## config.mk

```make
export PLATFORM = ihp-sg13g2
export DESIGN_NAME = control_unit
export DESIGN_NICKNAME = d
export VERILOG_FILES = /design/src/rtl/control_unit.sv
export SDC_FILE = /design/constraint.sdc
export NUM_CORES = 1
export LEC_CHECK = 0
export BUFFER_PORTS_ARGS = -buffer_cell sg13g2_buf_2
export CORE_MARGIN = 24
export CORE_UTILIZATION = 40
export DETAILED_ROUTE_END_ITERATION = 8
export GPL_ROUTABILITY_DRIVEN = 0
export PLACE_DENSITY = 0.69
export SLEW_MARGIN = 20
export SYNTH_ARGS = -nofsm -noshare
export SYNTH_HDL_FRONTEND = slang
export SYNTH_SLANG_ARGS = --single-unit
```

## constraint.sdc

```tcl
create_clock -name clk -period 2.7 [get_ports clk]
set_input_delay 0.135 -clock clk [delete_from_list [all_inputs] [get_ports clk]]
set_output_delay 0.135 -clock clk [all_outputs]
set_load 0.01 [all_outputs]
```

## src/rtl/control_unit.sv

```systemverilog
// control_unit: multi-cycle Moore sequencer producing the datapath control word
// for fetch (F0-F3) and per-opcode execute steps (E0-E5).
module control_unit (
   input  logic        clk,
   input  logic        clr,
   input  logic [31:0] ir,
   input  logic        con_ff,
   input  logic        stop,
   output logic        run,
   output logic        Gra,
   output logic        Grb,
   output logic        Grc,
   output logic        Rin,
   output logic        Rout,
   output logic        BAout,
   output logic        HIout,
   output logic        LOout,
   output logic        ZHighOut,
   output logic        ZLowOut,
   output logic        PCout,
   output logic        MDRout,
   output logic        InPortOut,
   output logic        Cout,
   output logic        MARin,
   output logic        MDRin,
   output logic        HIin,
   output logic        LOin,
   output logic        Yin,
   output logic        Zin,
   output logic        PCin,
   output logic        IRin,
   output logic        InPortIn,
   output logic        OutPortIn,
   output logic        CONN_in,
   output logic        incPC,
   output logic        read,
   output logic        write,
   output logic [4:0]  opcode
);
   typedef enum logic [2:0] {RESET, F0, F1, F2, F3, EX, HALT} state_t;
   state_t state_q, state_d;
   logic [2:0] step_q, step_d, last_e;
   logic [4:0] op;
   logic alu, imm, ldi, ld, st, md, nn, br, jr, inp, outp, mfhi, mflo, hlt, noex;
   logic f0, f1, f2, f3, e0, e1, e2, e3, e4, e5, done, ir_unused;
   assign op = ir[31:27];
   assign ir_unused = ^ir[26:0];
   assign ld   = op == 5'd0;
   assign ldi  = op == 5'd1;
   assign st   = op == 5'd2;
   assign alu  = op >= 5'd3 && op <= 5'd11;
   assign imm  = op >= 5'd12 && op <= 5'd14;
   assign md   = op == 5'd15 || op == 5'd16;
   assign nn   = op == 5'd17 || op == 5'd18;
   assign br   = op == 5'd19;
   assign jr   = op == 5'd20;
   assign inp  = op == 5'd22;
   assign outp = op == 5'd23;
   assign mfhi = op == 5'd24;
   assign mflo = op == 5'd25;
   assign hlt  = op == 5'd27;
   assign noex = !(alu | imm | ldi | ld | st | md | nn | br | jr | inp | outp | mfhi | mflo);
   assign last_e = ld ? 3'd5 : st ? 3'd4 : (md | br) ? 3'd3 : (alu | imm | ldi) ? 3'd2 : nn ? 3'd1 : 3'd0;
   assign f0 = state_q == F0;
   assign f1 = state_q == F1;
   assign f2 = state_q == F2;
   assign f3 = state_q == F3;
   assign e0 = state_q == EX && step_q == 3'd0;
   assign e1 = state_q == EX && step_q == 3'd1;
   assign e2 = state_q == EX && step_q == 3'd2;
   assign e3 = state_q == EX && step_q == 3'd3;
   assign e4 = state_q == EX && step_q == 3'd4;
   assign e5 = state_q == EX && step_q == 3'd5;
   // an instruction ends at its last E-step, or at F3 when it has no execute phase
   assign done = (state_q == EX && step_q == last_e) || (f3 && noex);
   always_comb begin
      state_d = (state_q == HALT || (f3 && hlt)) ? HALT :
                done ? (stop ? HALT : F0) :
                state_q == RESET ? F0 : f0 ? F1 : f1 ? F2 : f2 ? F3 : EX;
      step_d  = (state_q == EX && !done) ? step_q + 3'd1 : 3'd0;
   end
   always_ff @(posedge clk) begin
      if (clr) begin
         state_q <= RESET;
         step_q  <= 3'd0;
      end else begin
         state_q <= state_d;
         step_q  <= step_d;
      end
   end
   assign run       = !(state_q == RESET || state_q == HALT);
   assign Gra       = ((alu | imm | ldi) && e2) || (ld && e5) || (st && e3) || (md && e0) || (nn && e1) ||
                      ((br | jr | inp | outp | mfhi | mflo) && e0);
   assign Grb       = ((alu | imm | ldi | ld | st) && e0) || (md && e1) || (nn && e0);
   assign Grc       = alu && e1;
   assign Rin       = ((alu | imm | ldi) && e2) || (ld && e5) || (nn && e1) || ((inp | mfhi | mflo) && e0);
   assign Rout      = ((alu | imm) && e0) || (alu && e1) || (st && e3) || (md && (e0 || e1)) ||
                      ((nn | br | jr | outp) && e0);
   assign BAout     = (ldi | ld | st) && e0;
   assign HIout     = mfhi && e0;
   assign LOout     = mflo && e0;
   assign ZHighOut  = md && e3;
   assign ZLowOut   = ((alu | imm | ldi | ld | st | md) && e2) || (nn && e1) || (br && e3 && con_ff);
   assign PCout     = f0 || (br && e1);
   assign MDRout    = f3 || (ld && e5);
   assign InPortOut = inp && e0;
   assign Cout      = ((imm | ldi | ld | st) && e1) || (br && e2);
   assign MARin     = f0 || ((ld | st) && e2);
   assign MDRin     = f2 || (ld && e4) || (st && e3);
   assign HIin      = md && e3;
   assign LOin      = md && e2;
   assign Yin       = ((alu | imm | ldi | ld | st | md) && e0) || (br && e1);
   assign Zin       = ((alu | imm | ldi | ld | st | md) && e1) || (nn && e0) || (br && e2);
   assign PCin      = (br && e3 && con_ff) || (jr && e0);
   assign IRin      = f3;
   assign InPortIn  = 1'b0;
   assign OutPortIn = outp && e0;
   assign CONN_in   = br && e0;
   assign incPC     = f0;
   assign read      = f1 || f2 || (ld && (e3 || e4));
   assign write     = st && e4;
   // immediate forms map onto add/and/or; address and branch-target sums use add
   assign opcode    = (((alu | md) && e1) || (nn && e0)) ? op :
                      (imm && e1) ? (op == 5'd12 ? 5'd3 : op == 5'd13 ? 5'd5 : 5'd6) :
                      (((ldi | ld | st) && e1) || (br && e2)) ? 5'd3 : 5'd0;
endmodule

```

## ihp-sg13g2_excerpts/config.mk

```make
# From ihp-sg13g2/config.mk (excerpt)
# The design's config.mk overrides what is set with ?=.
export DONT_USE_CELLS += \
sg13g2_lgcp_1 \
sg13g2_sighold \
sg13g2_slgcp_1 \
sg13g2_dfrbp_2
export IO_PLACER_V ?= Metal2
export IO_PLACER_H ?= Metal3
export MIN_ROUTING_LAYER    ?= Metal2
export MAX_ROUTING_LAYER    ?= Metal5
```

## ihp-sg13g2_excerpts/tech.lef

```lef
# From ihp-sg13g2/lef/sg13g2_tech.lef (excerpt)
LAYER Metal1
  TYPE ROUTING ;
  DIRECTION HORIZONTAL ;
  PITCH 0.42 ;
  WIDTH 0.16 ;
END Metal1
LAYER Metal2
  TYPE ROUTING ;
  DIRECTION VERTICAL ;
  PITCH 0.48 ;
  WIDTH 0.20 ;
END Metal2
LAYER Metal3
  TYPE ROUTING ;
  DIRECTION HORIZONTAL ;
  PITCH 0.42 ;
  WIDTH 0.20 ;
END Metal3
LAYER Metal4
  TYPE ROUTING ;
  DIRECTION VERTICAL ;
  PITCH 0.48 ;
  WIDTH 0.20 ;
END Metal4
LAYER Metal5
  TYPE ROUTING ;
  DIRECTION HORIZONTAL ;
  PITCH 0.42 ;
  WIDTH 0.20 ;
END Metal5
# From ihp-sg13g2/lef/sg13g2_stdcell.lef (excerpt)
SITE CoreSite
  CLASS CORE ;
  SIZE 0.48 BY 3.78 ;
END CoreSite
```

## ihp-sg13g2_excerpts/setRC.tcl

```tcl
# From ihp-sg13g2/setRC.tcl (excerpt)
# kohm/um and pF/um, for estimates until the routed wires are extracted.
set_layer_rc -layer Metal2 -resistance 2.53519E-03 -capacitance 1.69121E-04
set_layer_rc -layer Metal3 -resistance 1.54329E-03 -capacitance 1.82832E-04
set_layer_rc -layer Metal4 -resistance 6.31424E-04 -capacitance 1.66454E-04
set_layer_rc -layer Metal5 -resistance 6.84051E-04 -capacitance 8.57431E-05
set_wire_rc -signal -resistance 2.07259E-03 -capacitance 1.73072E-04
set_wire_rc -clock -resistance 2.48603E-03 -capacitance 1.44812E-04
```

## ihp-sg13g2_excerpts/cells.lib

```liberty
/* Excerpt of the cell library that the flow read, with its values unchanged. Cells: for some kinds
   of gate, the type with the most total area after synthesis of run 1. It also covers part of the
   worst setup path after synthesis of run 1. Some of that path's arcs have their delay table, in
   full. Everything else is left out. */
/* ihp-sg13g2/lib/sg13g2_stdcell_typ_1p20V_25C.lib */
library (sg13g2_stdcell_typ_1p20V_25C) {
  delay_model : table_lookup;
  capacitive_load_unit (1,pf);
  leakage_power_unit : "1pW";
  time_unit : "1ns";
  voltage_unit : "1V";
  input_threshold_pct_fall : 50;
  input_threshold_pct_rise : 50;
  nom_temperature : 25;
  nom_voltage : 1.2;
  output_threshold_pct_fall : 50;
  output_threshold_pct_rise : 50;
  slew_lower_threshold_pct_fall : 20;
  slew_lower_threshold_pct_rise : 20;
  slew_upper_threshold_pct_fall : 80;
  slew_upper_threshold_pct_rise : 80;
  operating_conditions (sg13g2_stdcell_typ_1p20V_25C) {
    process : 1;
    temperature : 25;
    voltage : 1.2;
  }
  lu_table_template (TIMING_DELAY_7x7ds1) {
    variable_1 : input_net_transition;
    variable_2 : total_output_net_capacitance;
  }
  cell (sg13g2_buf_2) {
    area : 9.072;
    cell_leakage_power : 181.545;
    pin (X) {
      direction : "output";
      function : "A";
    }
    pin (A) {
      direction : "input";
      capacitance : 0.00261926;
    }
  }
  cell (sg13g2_buf_4) {
    area : 14.5152;
    pin (X) {
      direction : "output";
      function : "A";
      timing () {
        related_pin : "A";
        timing_sense : positive_unate;
        timing_type : combinational;
        cell_fall (TIMING_DELAY_7x7ds1) {
          index_1 ("0.0186, 0.0966, 0.174, 0.3294, 0.6408, 1.263, 2.5074");
          index_2 ("0.001, 0.0936, 0.156, 0.2592, 0.432, 0.72, 1.2");
          values ( \
            "0.0624446, 0.126646, 0.162059, 0.219971, 0.3164, 0.47678, 0.744084", \
            "0.0998451, 0.165055, 0.200625, 0.258456, 0.354944, 0.515315, 0.782426", \
            "0.124525, 0.191821, 0.227359, 0.285247, 0.381483, 0.541902, 0.809068", \
            "0.159644, 0.231784, 0.267445, 0.325087, 0.421314, 0.581694, 0.848629", \
            "0.206049, 0.287523, 0.324136, 0.381138, 0.476863, 0.636349, 0.903047", \
            "0.260422, 0.356317, 0.393672, 0.451581, 0.546171, 0.704788, 0.970741", \
            "0.316414, 0.433542, 0.476436, 0.536923, 0.632485, 0.792146, 1.05667" \
          );
        }
      }
    }
    pin (A) {
      direction : "input";
      capacitance : 0.00370215;
    }
  }
  cell (sg13g2_dfrbpq_1) {
    area : 48.9888;
    cell_leakage_power : 510.516;
    pin (Q) {
      direction : "output";
      function : "IQ";
      timing () {
        related_pin : "CLK";
        timing_sense : non_unate;
        timing_type : rising_edge;
        cell_rise (TIMING_DELAY_7x7ds1) {
          index_1 ("0.0186, 0.0966, 0.174, 0.3294, 0.6408, 1.263, 2.5074");
          index_2 ("0.001, 0.0234, 0.039, 0.0648, 0.108, 0.18, 0.3");
          values ( \
            "0.156312, 0.221556, 0.264872, 0.336742, 0.456284, 0.655461, 0.98727", \
            "0.193883, 0.259702, 0.303134, 0.374646, 0.494267, 0.693571, 1.02603", \
            "0.219552, 0.28525, 0.328671, 0.400172, 0.519756, 0.718981, 1.05283", \
            "0.258003, 0.323679, 0.367198, 0.438686, 0.558207, 0.75734, 1.0894", \
            "0.313349, 0.378983, 0.422406, 0.494019, 0.613563, 0.812697, 1.14462", \
            "0.389671, 0.455303, 0.498808, 0.570266, 0.689911, 0.889149, 1.22102", \
            "0.492522, 0.55849, 0.601935, 0.673454, 0.793027, 0.992345, 1.32417" \
          );
        }
      }
    }
    pin (CLK) {
      direction : "input";
      capacitance : 0.00276968;
    }
    pin (D) {
      direction : "input";
      capacitance : 0.00141962;
    }
    pin (RESET_B) {
      direction : "input";
      capacitance : 0.00508666;
    }
    ff (IQ,IQN) {
      clear : "RESET_B'";
      clocked_on : "CLK";
      next_state : "D";
    }
  }
  cell (sg13g2_nand3_1) {
    area : 9.072;
    cell_leakage_power : 87.1848;
    pin (Y) {
      direction : "output";
      function : "!(A*B*C)";
    }
    pin (A) {
      direction : "input";
      capacitance : 0.00287977;
    }
    pin (B) {
      direction : "input";
      capacitance : 0.00300949;
    }
    pin (C) {
      direction : "input";
      capacitance : 0.00297917;
    }
  }
  cell (sg13g2_nor3_1) {
    area : 9.072;
    cell_leakage_power : 95.0841;
    pin (Y) {
      direction : "output";
      function : "!(A+B+C)";
    }
    pin (A) {
      direction : "input";
      capacitance : 0.00301098;
    }
    pin (B) {
      direction : "input";
      capacitance : 0.00302226;
    }
    pin (C) {
      direction : "input";
      capacitance : 0.00289876;
    }
  }
  cell (sg13g2_o21ai_1) {
    area : 9.072;
    cell_leakage_power : 126.64;
    pin (Y) {
      direction : "output";
      function : "!((A1+A2)*B1)";
    }
    pin (A1) {
      direction : "input";
      capacitance : 0.00337155;
    }
    pin (A2) {
      direction : "input";
      capacitance : 0.0033406;
    }
    pin (B1) {
      direction : "input";
      capacitance : 0.00320963;
    }
  }
}
```

**Word-level counts from Yosys, hierarchy flattened**

Index checks and enable logic that the tools add are counted.

- Mux-type cells: 17
- Add/sub/neg operators: 1
- Bitwise gates (word level): 31
- Order comparisons: 4
- Reductions and logical operators: 94
- Equal/unequal tests: 27

Operators by type and width:

| cell | count |
|---|---|
| $eq 5x5->1 const B | 10 |
| $logic_and 1x1->1 | 50 |
| $logic_or 1x1->1 | 36 |
| $mux 3 | 10 |
| $or 1x1->1 | 30 |
| $eq 3x3->1 const B | 5 |
| $eq 5x4->1 const B | 3 |
| $eq 3x2->1 const B | 4 |
| $le 5x4->1 const B | 2 |
| $mux 2 | 4 |
| $eq 3x1->1 const B | 2 |
| $logic_not 3->1 | 2 |
| $eq 5x1->1 const B | 1 |
| $eq 5x2->1 const B | 1 |
| $ge 5x2->1 const B | 1 |
| $ge 5x4->1 const B | 1 |
| $logic_not 5->1 | 1 |
| $mux 5 | 1 |
| $reduce_or 2->1 | 2 |
| $add 3x1->3 const B | 1 |
| $eq 3x3->1 | 1 |
| $logic_not 1->1 | 3 |
| $mux 1 | 2 |
| $not 1->1 | 1 |

- Word-level logic and storage cells: 177
- Flip-flop bits (word level): 6

**Depth between registers and ports, before layout**

Gate-level depths: netlist of run 1.

- Depth after elaboration: 21
- Depth in mapped cells: 7
- Mapped depth without buffers: 5

**Least setup slack after synthesis of run 1**

OpenSTA, ideal clock, no wires.

- Kind: register -> output
- Start: reg state_q[2]
- End: out opcode[0]
- Stages on the path, launching flop included: 8
- Arrival: 1,011 ps
- Path buffers: 2
- Setup slack: 1,554 ps
- Required time: 2,565 ps
- Cells stage by stage: dfrbpq_1 -> nand3b_1 -> buf_4 -> or4_1 -> buf_4 -> nor2_2 -> a22oi_1 -> o21ai_1

- Word-level cells in the longest chain between the ends: 7
- Elaborated cells on any way between the ends: 14
- Classes of those cells: eq/ne: 1; mux: 3; reduce/logical: 10

Ends and longest elaborated chain:

| what | RTL line | text |
|---|---|---|
| start, declared | 41 | `state_t state_q, state_d;` |
| start signal, assigned | 87 | `state_q <= state_d;` |
| $eq 3x3->1 * | 68, 69, 70 |  |
| $logic_and 1x1->1, on equally long branches | 69, 70 |  |
| $logic_and 1x1->1 | 125 | `(((ldi \| ld \| st) && e1) \|\| (br && e2)) ? 5'd3 : 5'd0;` |
| $logic_or 1x1->1 | 125 |  |
| $mux 2 | 125 |  |
| $mux 3 | 124 | `(imm && e1) ? (op == 5'd12 ? 5'd3 : op == 5'd13 ? 5'd5 : 5'd6) :` |
| $mux 5 * | 123 | `assign opcode = (((alu \| md) && e1) \|\| (nn && e0)) ? op :` |
| end, declared | 38 | `output logic [4:0] opcode` |

Mark *: on every way between the ends. The rest lies on a longest branch, timed or not.

**Worst setup path after layout of run 1**

- Start: reg state_q[2]
- End: out Rout

- Word-level cells in the longest chain between the ends: 7
- Elaborated cells on any way between the ends: 14
- Classes of those cells: eq/ne: 1; reduce/logical: 13

Ends and longest elaborated chain:

| what | RTL line | text |
|---|---|---|
| $eq 3x3->1 * | 68, 69, 71 |  |
| $logic_and 1x1->1, on equally long branches | 68, 69 |  |
| $logic_and 1x1->1 | 97 | `assign Rout = ((alu \| imm) && e0) \|\| (alu && e1) \|\| (st && e3) \|\| (md && (e0 \|\| e1)) \|\|` |
| $logic_or 1x1->1 (3 in series) | 97 |  |
| $logic_or 1x1->1 * | 97 |  |
| end, declared | 14 | `output logic Rout,` |

Marks and branches as above.

**The excerpt's cells in the synthesized netlist of run 1**

Cells by type:

| cell | count | area (sq um) |
|---|---|---|
| dfrbpq_1 | 6 | 293.9 |
| o21ai_1 | 22 | 199.6 |
| nor3_1 | 18 | 163.3 |
| nand3_1 | 14 | 127.0 |
| buf_2 | 11 | 99.8 |
| buf_4 | 2 | 29.0 |
| other types (25) | 132 | 1,250.0 |
| all cells | 205 | 2,162.6 |

**Cell delays on the worst setup path before layout of run 1**

OpenSTA, ideal clock, no wires.

- Kind: register -> output
- Clock arrival at the launching flip-flop: 0.0000 ns

Arc by arc:

| cell | arc | transitions | slew at the input (ns) | output load (pF) | cell delay (ns) | arrival at the output (ns) |
|---|---|---|---|---|---|---|
| dfrbpq_1 | CLK->Q | rise->rise | 0.0000 | 0.0191 | 0.2001 | 0.2001 |
| nand3b_1 | C->Y | rise->fall | 0.0868 | 0.0036 | 0.0981 | 0.2982 |
| buf_4 | A->X | fall->fall | 0.0632 | 0.0210 | 0.0978 | 0.3960 |
| or4_1 | D->X | fall->fall | 0.0323 | 0.0036 | 0.1551 | 0.5511 |
| buf_4 | A->X | fall->fall | 0.0439 | 0.0203 | 0.0880 | 0.6391 |
| nor2_2 | B->Y | fall->rise | 0.0312 | 0.0126 | 0.0709 | 0.7100 |
| a22oi_1 | B2->Y | rise->fall | 0.0728 | 0.0180 | 0.1322 | 0.8421 |
| o21ai_1 | A2->Y | fall->rise | 0.1412 | 0.0100 | 0.1690 | 1.0111 |

- Arrival: 1.0111 ns
- Required time: 2.5650 ns
- Setup slack: 1.5539 ns

==> reports/metrics.yaml, run 1 <==
run_status: "complete, no violations"
antenna_found_initial: 0
die_x_um: 122
cp_max_fo: 8
grt_max_degree: 9
grt_usage: 0.0553
syn_area_per_cell_um2: 10.6
port_buffers: 41
fin_crit_ns: 1.66
multi_input_area_um2: 1600
filler_cell_count: 340
die_y_um: 122
synth_seq_cells: 6
cts_tree: "built"
synthMuxAreaShare: 0.00839
grt_first_pass_wirelength_um: 9420
yosysSeqAreaShare: 0.136
ios: 70
grt_pass1_vias: 1525
required_ns: 2.57
viasPerCell: 6.04
clock_skew_ns: 0.00294
yosysWarnings: 1
hold_class: "input pin to flip-flop"
worst_pin_slew_ns: 0.447
clock_sinks: 6
synth_xor_xnor_area_share: 0.00671
period_share: 0.613
crit_type: "flip-flop to output port"
seqCellArea_um2: 294
finalNetCount: 288
die-area_um2: 14800
rows: 18
path_cells: "nand3b_1, buf_1, nor4_1, a22oi_1, nand3_1, buf_2"
syn_area_um2: 2160
critPathLaunchType: "flip-flop"
synth_top_cell_by_area: "dfrbpq_1"
rsz0062_at_grt: "no"
drive_gt1_frac: 0.184
antenna_left: 0
cts_buffers: 3
cts_hold_buf: 0
clkSlewWorstSetupHoldPaths_ns: 0.03
irDropWorstVdd_uv: 882
initial_utilization: 0.433
synth-compound-area-share: 0.216
cts.path.max_buffers: 2
dr.pass1.iters: 4
p_leak_nw: 159
crit_slowest_cell: "nor4_1"
slowest_delay_ns: 0.38
avgRoutedWirePerCell_um: 23.7
hold_violations: 0
cts.root.buffer_cell: "buf_4"
power_density_nw_per_um2: 107
hold_slack_ns: 0.168
synth_comb_area_leader: "simple AND/OR/NAND/NOR gates"
final_util: 0.507
via_count: 1509
finalSetupViolCount: 0
drv_fanout: 0
clk-insertion-delay-late_ns: 0.16
drv_slew: 0
nWellTaps: 0
arrival_ns: 1.52
max_cap_violations: 0
tns_ns: 0
area_growth_pct: 17.2
postCtsSetupRepairBufs: 0
post_cts_resized: 0
netlist-cell-type-count: 31
wl_um: 5920
synth_top_area_frac: 0.136
relSlewSlack: 0.822
dp_hpwl_um: 5010
overflow: 0
cp-end-kind: "output port"
num_antenna_cells: 0
coreArea_um2: 5000
cts.htree.levels: 1
drt_iter0_markers: 91
yosys.area_share.simple: 0.508
netlist_top_cells_area: "dfrbpq_1 (14%), o21ai_1 (9.2%), nor3_1 (7.6%), nor2_1 (7.0%), nand3_1 (5.9%)"
synthCells: 205
max_freq_ghz: 0.604
drc: 0
## power by group
part	internal, W	switching (W)
sequential	0.000125	0.00000361
combinational	0.0000300	0.0000508
clock	0.0000404	0.0000200
## path summary, 6_finish.rpt
check                                start  slack, ns         end  depth (start not counted)
worst min register to register  state_q[2]       0.42  state_q[2]                          3
worst max register to register   step_q[2]       1.30  state_q[0]                          7
worst max-delay path            state_q[2]       1.04        Rout                          6
worst min-delay path                   clr       0.17   step_q[1]                          2
## synth_stat cells, drive strengths merged
| library cell | count |
|---|---|
| nand3 | 14 |
| a21o | 6 |
| nand2 | 10 |
| buf | 20 |
| nand3b | 3 |
| a221oi | 4 |
| a21oi | 10 |
| a22oi | 4 |
| and2 | 7 |
| nor3 | 19 |
| tielo | 1 |
| or2 | 3 |
| nor4 | 9 |
| xor2 | 1 |
| inv | 11 |
| nand2b | 13 |
| or3 | 2 |
| dfrbpq | 6 |
| o21ai | 22 |
| mux2 | 1 |
| and3 | 3 |
| tiehi | 1 |
| nor2 | 22 |
| nor2b | 5 |
| or4 | 4 |
| nand4 | 4 |
## final cells by class
type	count	area share
Tie cell	7	0.0200
Multi-Input combinational cell	166	0.631
Timing Repair Buffer	57	0.193
Clock buffer	3	0.0172
Inverter	11	0.0236
Sequential cell	6	0.116
## registers in the layout, indices dropped and copies added (netlist names)
| register | cells |
|---|---|
| state_q | 3 |
| step_q | 3 |
## cell families after synthesis
logic type | count (synthesis)
other | 2
DFF | 6
and+or+nand+nor | 118
muxes | 1
AOI/OAI and AO/OA | 46
buffers and inverters | 31
xor gates and xnor gates | 1
## through the flow
step / cells / setup WS [ns] / total power, W / area (um2)
final: 250 / 1.04 / 0.000270 / 2530
after global routing: 250 / 0.933 / 0.000285 / 2530
after CTS: 250 / 1.07 / 0.000271 / 2530
after detailed placement: 247 / 1.22 / 0.000210 / 2490
after global placement: 247 / 1.18 / 0.000210 / 2490
after floorplan: 210 / 1.55 / 0.000184 / 2200
## metal layers
metal	wire length, um	vias up	track usage
Metal2	3030	669	0.131
Metal1	-	810	-
Metal5	0	-	0
Metal3	2820	30	0.0942
Metal4	78	0	0
## critical path: cells and delay by family, from the launching register on
family          cells  cell delay (ns)
buf+inv             2             0.28
flops               1             0.24
simple gates        3             0.65
compound gates      1             0.20
## placed cells by master, fill, tap and decap left out, types with 7 or more instances in the layout
cell	instances
buf_1	16
nor4_1	9
nor3_1	18
nand2b_1	13
inv_1	11
a21oi_1	10
o21ai_1	22
nand2_1	10
nand3_1	14
and2_1	7
nor2_1	21
buf_2	41
Power figures use the tool's default switching activity.
==> inputs of run 2 (changes only) <==
Settings changed: ABC_AREA set to 1, PLACE_DENSITY 0.69 to 0.73.
Clock period 2.7 ns to 1.6 ns, I/O delays scaled along.
==> reports/metrics.yaml, run 2 <==
cp_max_fo: 5
clock_sinks: 6
grt_max_degree: 9
viasPerCell: 5.11
clkPwrFrac: 0.165
synthCells: 184
path_delay_family: "simple AND/OR/NAND/NOR gates"
syn_area_um2: 1750
p_int_w: 0.000313
rsz0062_at_grt: "no"
drc: 0
comb_power_share: 0.327
num_antenna_cells: 0
area_growth_pct: 26.1
port_buffers: 41
cts_buffers: 3
path_cells: "inv_1, nor3_2, inv_1, nor2_2, nand2_1, o21ai_1, nor2_1, o21ai_1, buf_2"
drt_iter0_markers: 96
synth_seq_cells: 6
yosysSeqAreaShare: 0.168
dp_hpwl_um: 4160
hold_class: "input pin to flip-flop"
drv_fanout: 0
grt_first_pass_wirelength_um: 7410
multi_input_area_um2: 1210
worst_pin_slew_ns: 0.220
top_regs: "state_q: 3 flops, step_q: 3 flops"
critPathLaunchType: "flip-flop"
slowest_delay_ns: 0.22
max_cap_violations: 0
p_seq_frac: 0.508
die_x_um: 114
hold_violations: 0
cts.path.max_buffers: 2
rows: 16
final_common_cell: "buf_2"
setup_slack_ns: 0.156
irDropWorstVdd_uv: 1970
netlist_top_cells_area: "dfrbpq_1 (17%), nand2_1 (12%), nor2_1 (11%), inv_1 (11%), nand3_1 (8.3%)"
yosysMostFrequentCell: "inv_1"
power_density_nw_per_um2: 202
filler_cell_count: 275
crit_slowest_cell: "dfrbpq_1"
total_power_w: 0.000445
seqCellArea_um2: 294
grt_usage: 0.0509
drv_slew: 0
period_share: 0.902
place_area_um2: 2170
initial_utilization: 0.440
post_cts_resized: 0
dp_slack_ns: 0.251
wl_metal4_um: 44
p_sw_frac: 0.297
cts.htree.levels: 1
clkSlewWorstSetupHoldPaths_ns: 0.03
avgRoutedWirePerCell_um: 20.0
coreArea_um2: 3980
dr.pass1.iters: 4
nWellTaps: 0
clock_skew_ns: 0.0124
p_sw_w: 0.000132
required_ns: 1.52
wl_um: 4720
netlist-cell-type-count: 27
routed-wl-metal3_um: 2110
yosysWarnings: 1
via_count: 1207
fin_crit_ns: 1.44
drive_gt1_frac: 0.267
max_freq_ghz: 0.693
overflow: 0
ios: 70
synth_top_cell_by_area: "dfrbpq_1"
clk-insertion-delay-late_ns: 0.15
tns_ns: 0
syn_area_per_cell_um2: 9.51
p_leak_nw: 114
finalNetCount: 274
critPathBufInv: 3
synth_flop_cell: "dfrbpq_1"
synth_top_area_frac: 0.168
final_cell_mix: "buf_2 (44), inv_1 (34), nand2_1 (30)"
die-area_um2: 13000
synth_common_cells: "inv_1 (34), nand2_1 (30), nor2_1 (27)"
relSlewSlack: 0.912
finalSetupViolCount: 0
arrival_ns: 1.36
cts.root.buffer_cell: "buf_2"
antenna_left: 0
cts_tree: "built"
final_area_um2: 2210
crit_type: "flip-flop to output port"
die_y_um: 114
wl_metal2_um: 2570
run_status: "complete, no violations"
antenna_found_initial: 0
cp-end-kind: "output port"
grt_pass1_vias: 1281
[run 2: changes by cell type after synthesis, moves of 10 or more]
cell / change
nand2_1: +20
inv_1: +23
nor3_1: -10
nand2b_1: -11
buf_2: -11
o21ai_1: -12
[run 2: routing by layer]
metal | global-route usage | part of all wire | up-vias
Metal5 | 0 | 0 | -
Metal3 | 0.0842 | 0.45 | 15
Metal2 | 0.124 | 0.54 | 508
Metal4 | 0 | 0.0093 | 0
Metal1 | - | - | 684
[run 2: what timing repair did]
| item | 4_1_cts | 5_1_grt |
|---|---|---|
| setup buffers | 0 | 1 |
| hold buffers | 0 | 0 |
| setup endpoints to repair | 0 | 2 |
[run 2: worst reg2reg max path: stages, from the launching register on]
cell	delay (ns)
dfrbpq_1	0.22
inv_1	0.08
nor3_2	0.10
buf_1	0.14
nand2_2	0.07
nor2_2	0.06
nand2_2	0.06
nor2b_2	0.05
nand2_2	0.08
nand2_2	0.04
nand2_2	0.05
nand2_2	0.04
nor2b_1	0.04
nor2b_1	0.04
[run 2: worst paths after layout]
check	start	endpoint	slack, ns	cells past startpoint
worst max-delay path	state_q[0]	opcode[2]	0.16	9
worst min-delay path	clr	state_q[0]	0.06	2
worst max register to register	state_q[0]	state_q[2]	0.43	13
worst min register to register	step_q[0]	step_q[0]	0.35	1
[run 2: final cells by class]
| type | instances | share of cell area |
|---|---|---|
| clock buffers | 3 | 0.0123 |
| inverters | 37 | 0.0938 |
| multi-input cells | 136 | 0.549 |
| flip-flops and latches | 6 | 0.133 |
| tie cells | 7 | 0.0230 |
| repair buffers | 47 | 0.188 |
[run 2: cell families after synthesis]
kind of cell / synth area share
AND/OR/NAND/NOR: 0.542
buffers and inverters: 0.131
AO/OA/AOI/OAI: 0.135
flip-flops: 0.168
XOR/XNOR: 0.0166
other: 0.00830
[run 2: power by group through the flow]
stage,clock network (W),registers [W],logic (W)
floorplan,0,0.000226,0.0000918
finish,0.0000734,0.000226,0.000146
detailed placement,0,0.000229,0.000146
CTS,0.0000727,0.000226,0.000147
global route,0.0000793,0.000227,0.000166
global placement,0,0.000229,0.000146
[run 2: per-stage QoR]
stage,std cells,utilization,hold slack (ns)
detailed placement,232,0.546,0.211
global placement,232,0.546,0.212
finish,236,0.555,0.0643
CTS,235,0.553,0.0612
floorplan,189,-,0.139
global route,236,0.555,0.0611
==> inputs of run 3 (changes only) <==
Settings changed: CELL_PAD_IN_SITES_DETAIL_PLACEMENT set to 2, CELL_PAD_IN_SITES_GLOBAL_PLACEMENT set to 2, CORE_ASPECT_RATIO set to 1.5, CORE_UTILIZATION 40 to 22, PLACE_DENSITY 0.73 to not set, PLACE_DENSITY_LB_ADDON set to 0.1.
==> reports/metrics.yaml, run 3 (synthesis results as in run 2) <==
path_cells: "inv_2, nor3_2, inv_1, nor2_2, nand2_1, o21ai_1, buf_1, o21ai_1, a22oi_1, buf_2"
clkSlewWorstSetupHoldPaths_ns: 0.03
cp_common_cell: "o21ai_1"
top_regs: "state_q: 3 flops, step_q: 3 flops"
final_common_cell: "buf_2"
ios: 70
required_ns: 1.52
cp_max_fo: 5
dp_hpwl_um: 5730
wl_um: 6330
finalSetupViolCount: 0
overflow: 0
grt_pass1_vias: 1368
coreArea_um2: 7670
critPathLaunchType: "flip-flop"
grt_first_pass_wirelength_um: 9530
crit_type: "flip-flop to output port"
power_density_nw_per_um2: 219
num_antenna_cells: 0
antenna_left: 0
p_leak_nw: 334
slowest_delay_ns: 0.21
fin_crit_ns: 1.45
rsz0062_at_grt: "yes"
avgRoutedWirePerCell_um: 26.7
antenna_found_initial: 0
run_status: "complete, no violations"
final_cell_mix: "buf_2 (41), inv_1 (33), nand2_1 (30)"
cts.htree.levels: 1
rows: 28
nWellTaps: 0
clock_skew_ns: 0.00381
irDropWorstVdd_uv: 3140
filler_cell_count: 625
die-area_um2: 19000
area_growth_pct: 27.8
max_freq_ghz: 0.692
post_cts_resized: 0
hold_slack_ns: 0.0597
drv_slew: 0
via_count: 1251
reg2reg_slack_ns: 0.40
die_x_um: 121
postCtsSetupRepairBufs: 0
initial_utilization: 0.228
period_share: 0.904
drv_fanout: 0
relSlewSlack: 0.906
dp_slack_ns: 0.115
drc: 0
cts_buffers: 3
port_buffers: 41
grt_max_degree: 9
setup_slack_ns: 0.154
place_inst: 234
viasPerCell: 5.28
hold_violations: 0
cp-end-kind: "output port"
cts.root.buffer_cell: "buf_4"
drive_gt1_frac: 0.274
dr.pass1.iters: 4
fin_cells: 237
cts_hold_buf: 0
clock_sinks: 6
clk-insertion-delay-late_ns: 0.16
crit_slowest_cell: "dfrbpq_1"
max_cap_violations: 0
finalNetCount: 275
arrival_ns: 1.37
cts_tree: "built"
drt_iter0_markers: 73
cts.path.max_buffers: 2
grt_usage: 0.0459
worst_pin_slew_ns: 0.237
hold_class: "input pin to flip-flop"
die_y_um: 157
==> run 3: critical path: cells and delay by family (launching register included) <==
kind	cells	cell delay [ns]
AO/OA/AOI/OAI	3	0.30
flip-flops	1	0.21
buffers and inverters	4	0.35
AND/OR/NAND/NOR	3	0.33
==> run 3: area by class of cell <==
class / count / area, um2 / area share
Clock buffer: 3 / 43.5 / 0.0195
Inverter: 37 / 209 / 0.0933
Multi-Input combinational cell: 136 / 1220 / 0.544
Sequential cell: 6 / 294 / 0.131
Tie cell: 7 / 50.8 / 0.0227
Timing Repair Buffer: 48 / 423 / 0.189
==> run 3: worst paths after layout <==
check | to | cells past startpoint | startpoint
hold reg to reg | step_q[0] | 1 | step_q[0]
setup reg to reg | state_q[1] | 13 | state_q[2]
setup / recovery | opcode[1] | 10 | state_q[2]
hold / removal | state_q[0] | 2 | clr
==> run 3: where the power goes <==
group	internal, W	switching (W)	total, W
registers	0.000217	0.0000105	0.000228
logic	0.0000606	0.0000949	0.000155
clock network	0.0000683	0.0000382	0.000107
==> run 3: per-layer routing <==
| metal | wire length (um) | up-vias | GRT usage | share of wire |
|---|---|---|---|---|
| Metal1 | - | 693 | - | - |
| Metal2 | 4020 | 550 | 0.136 | 0.63 |
| Metal3 | 2270 | 8 | 0.0568 | 0.36 |
| Metal4 | 39 | 0 | 0 | 0.0062 |
| Metal5 | 0 | - | 0 | 0 |
==> run 3: stage by stage <==
step	TNS [ns]	cell area (um2)	power (W)	util
after floorplan	0	1790	0.000318	-
after global placement	0	2190	0.000383	0.285
after detailed placement	0	2190	0.000388	0.285
after CTS	0	2230	0.000497	0.291
after global routing	-0.0527	2240	0.000526	0.291
final	0	2240	0.000490	0.291
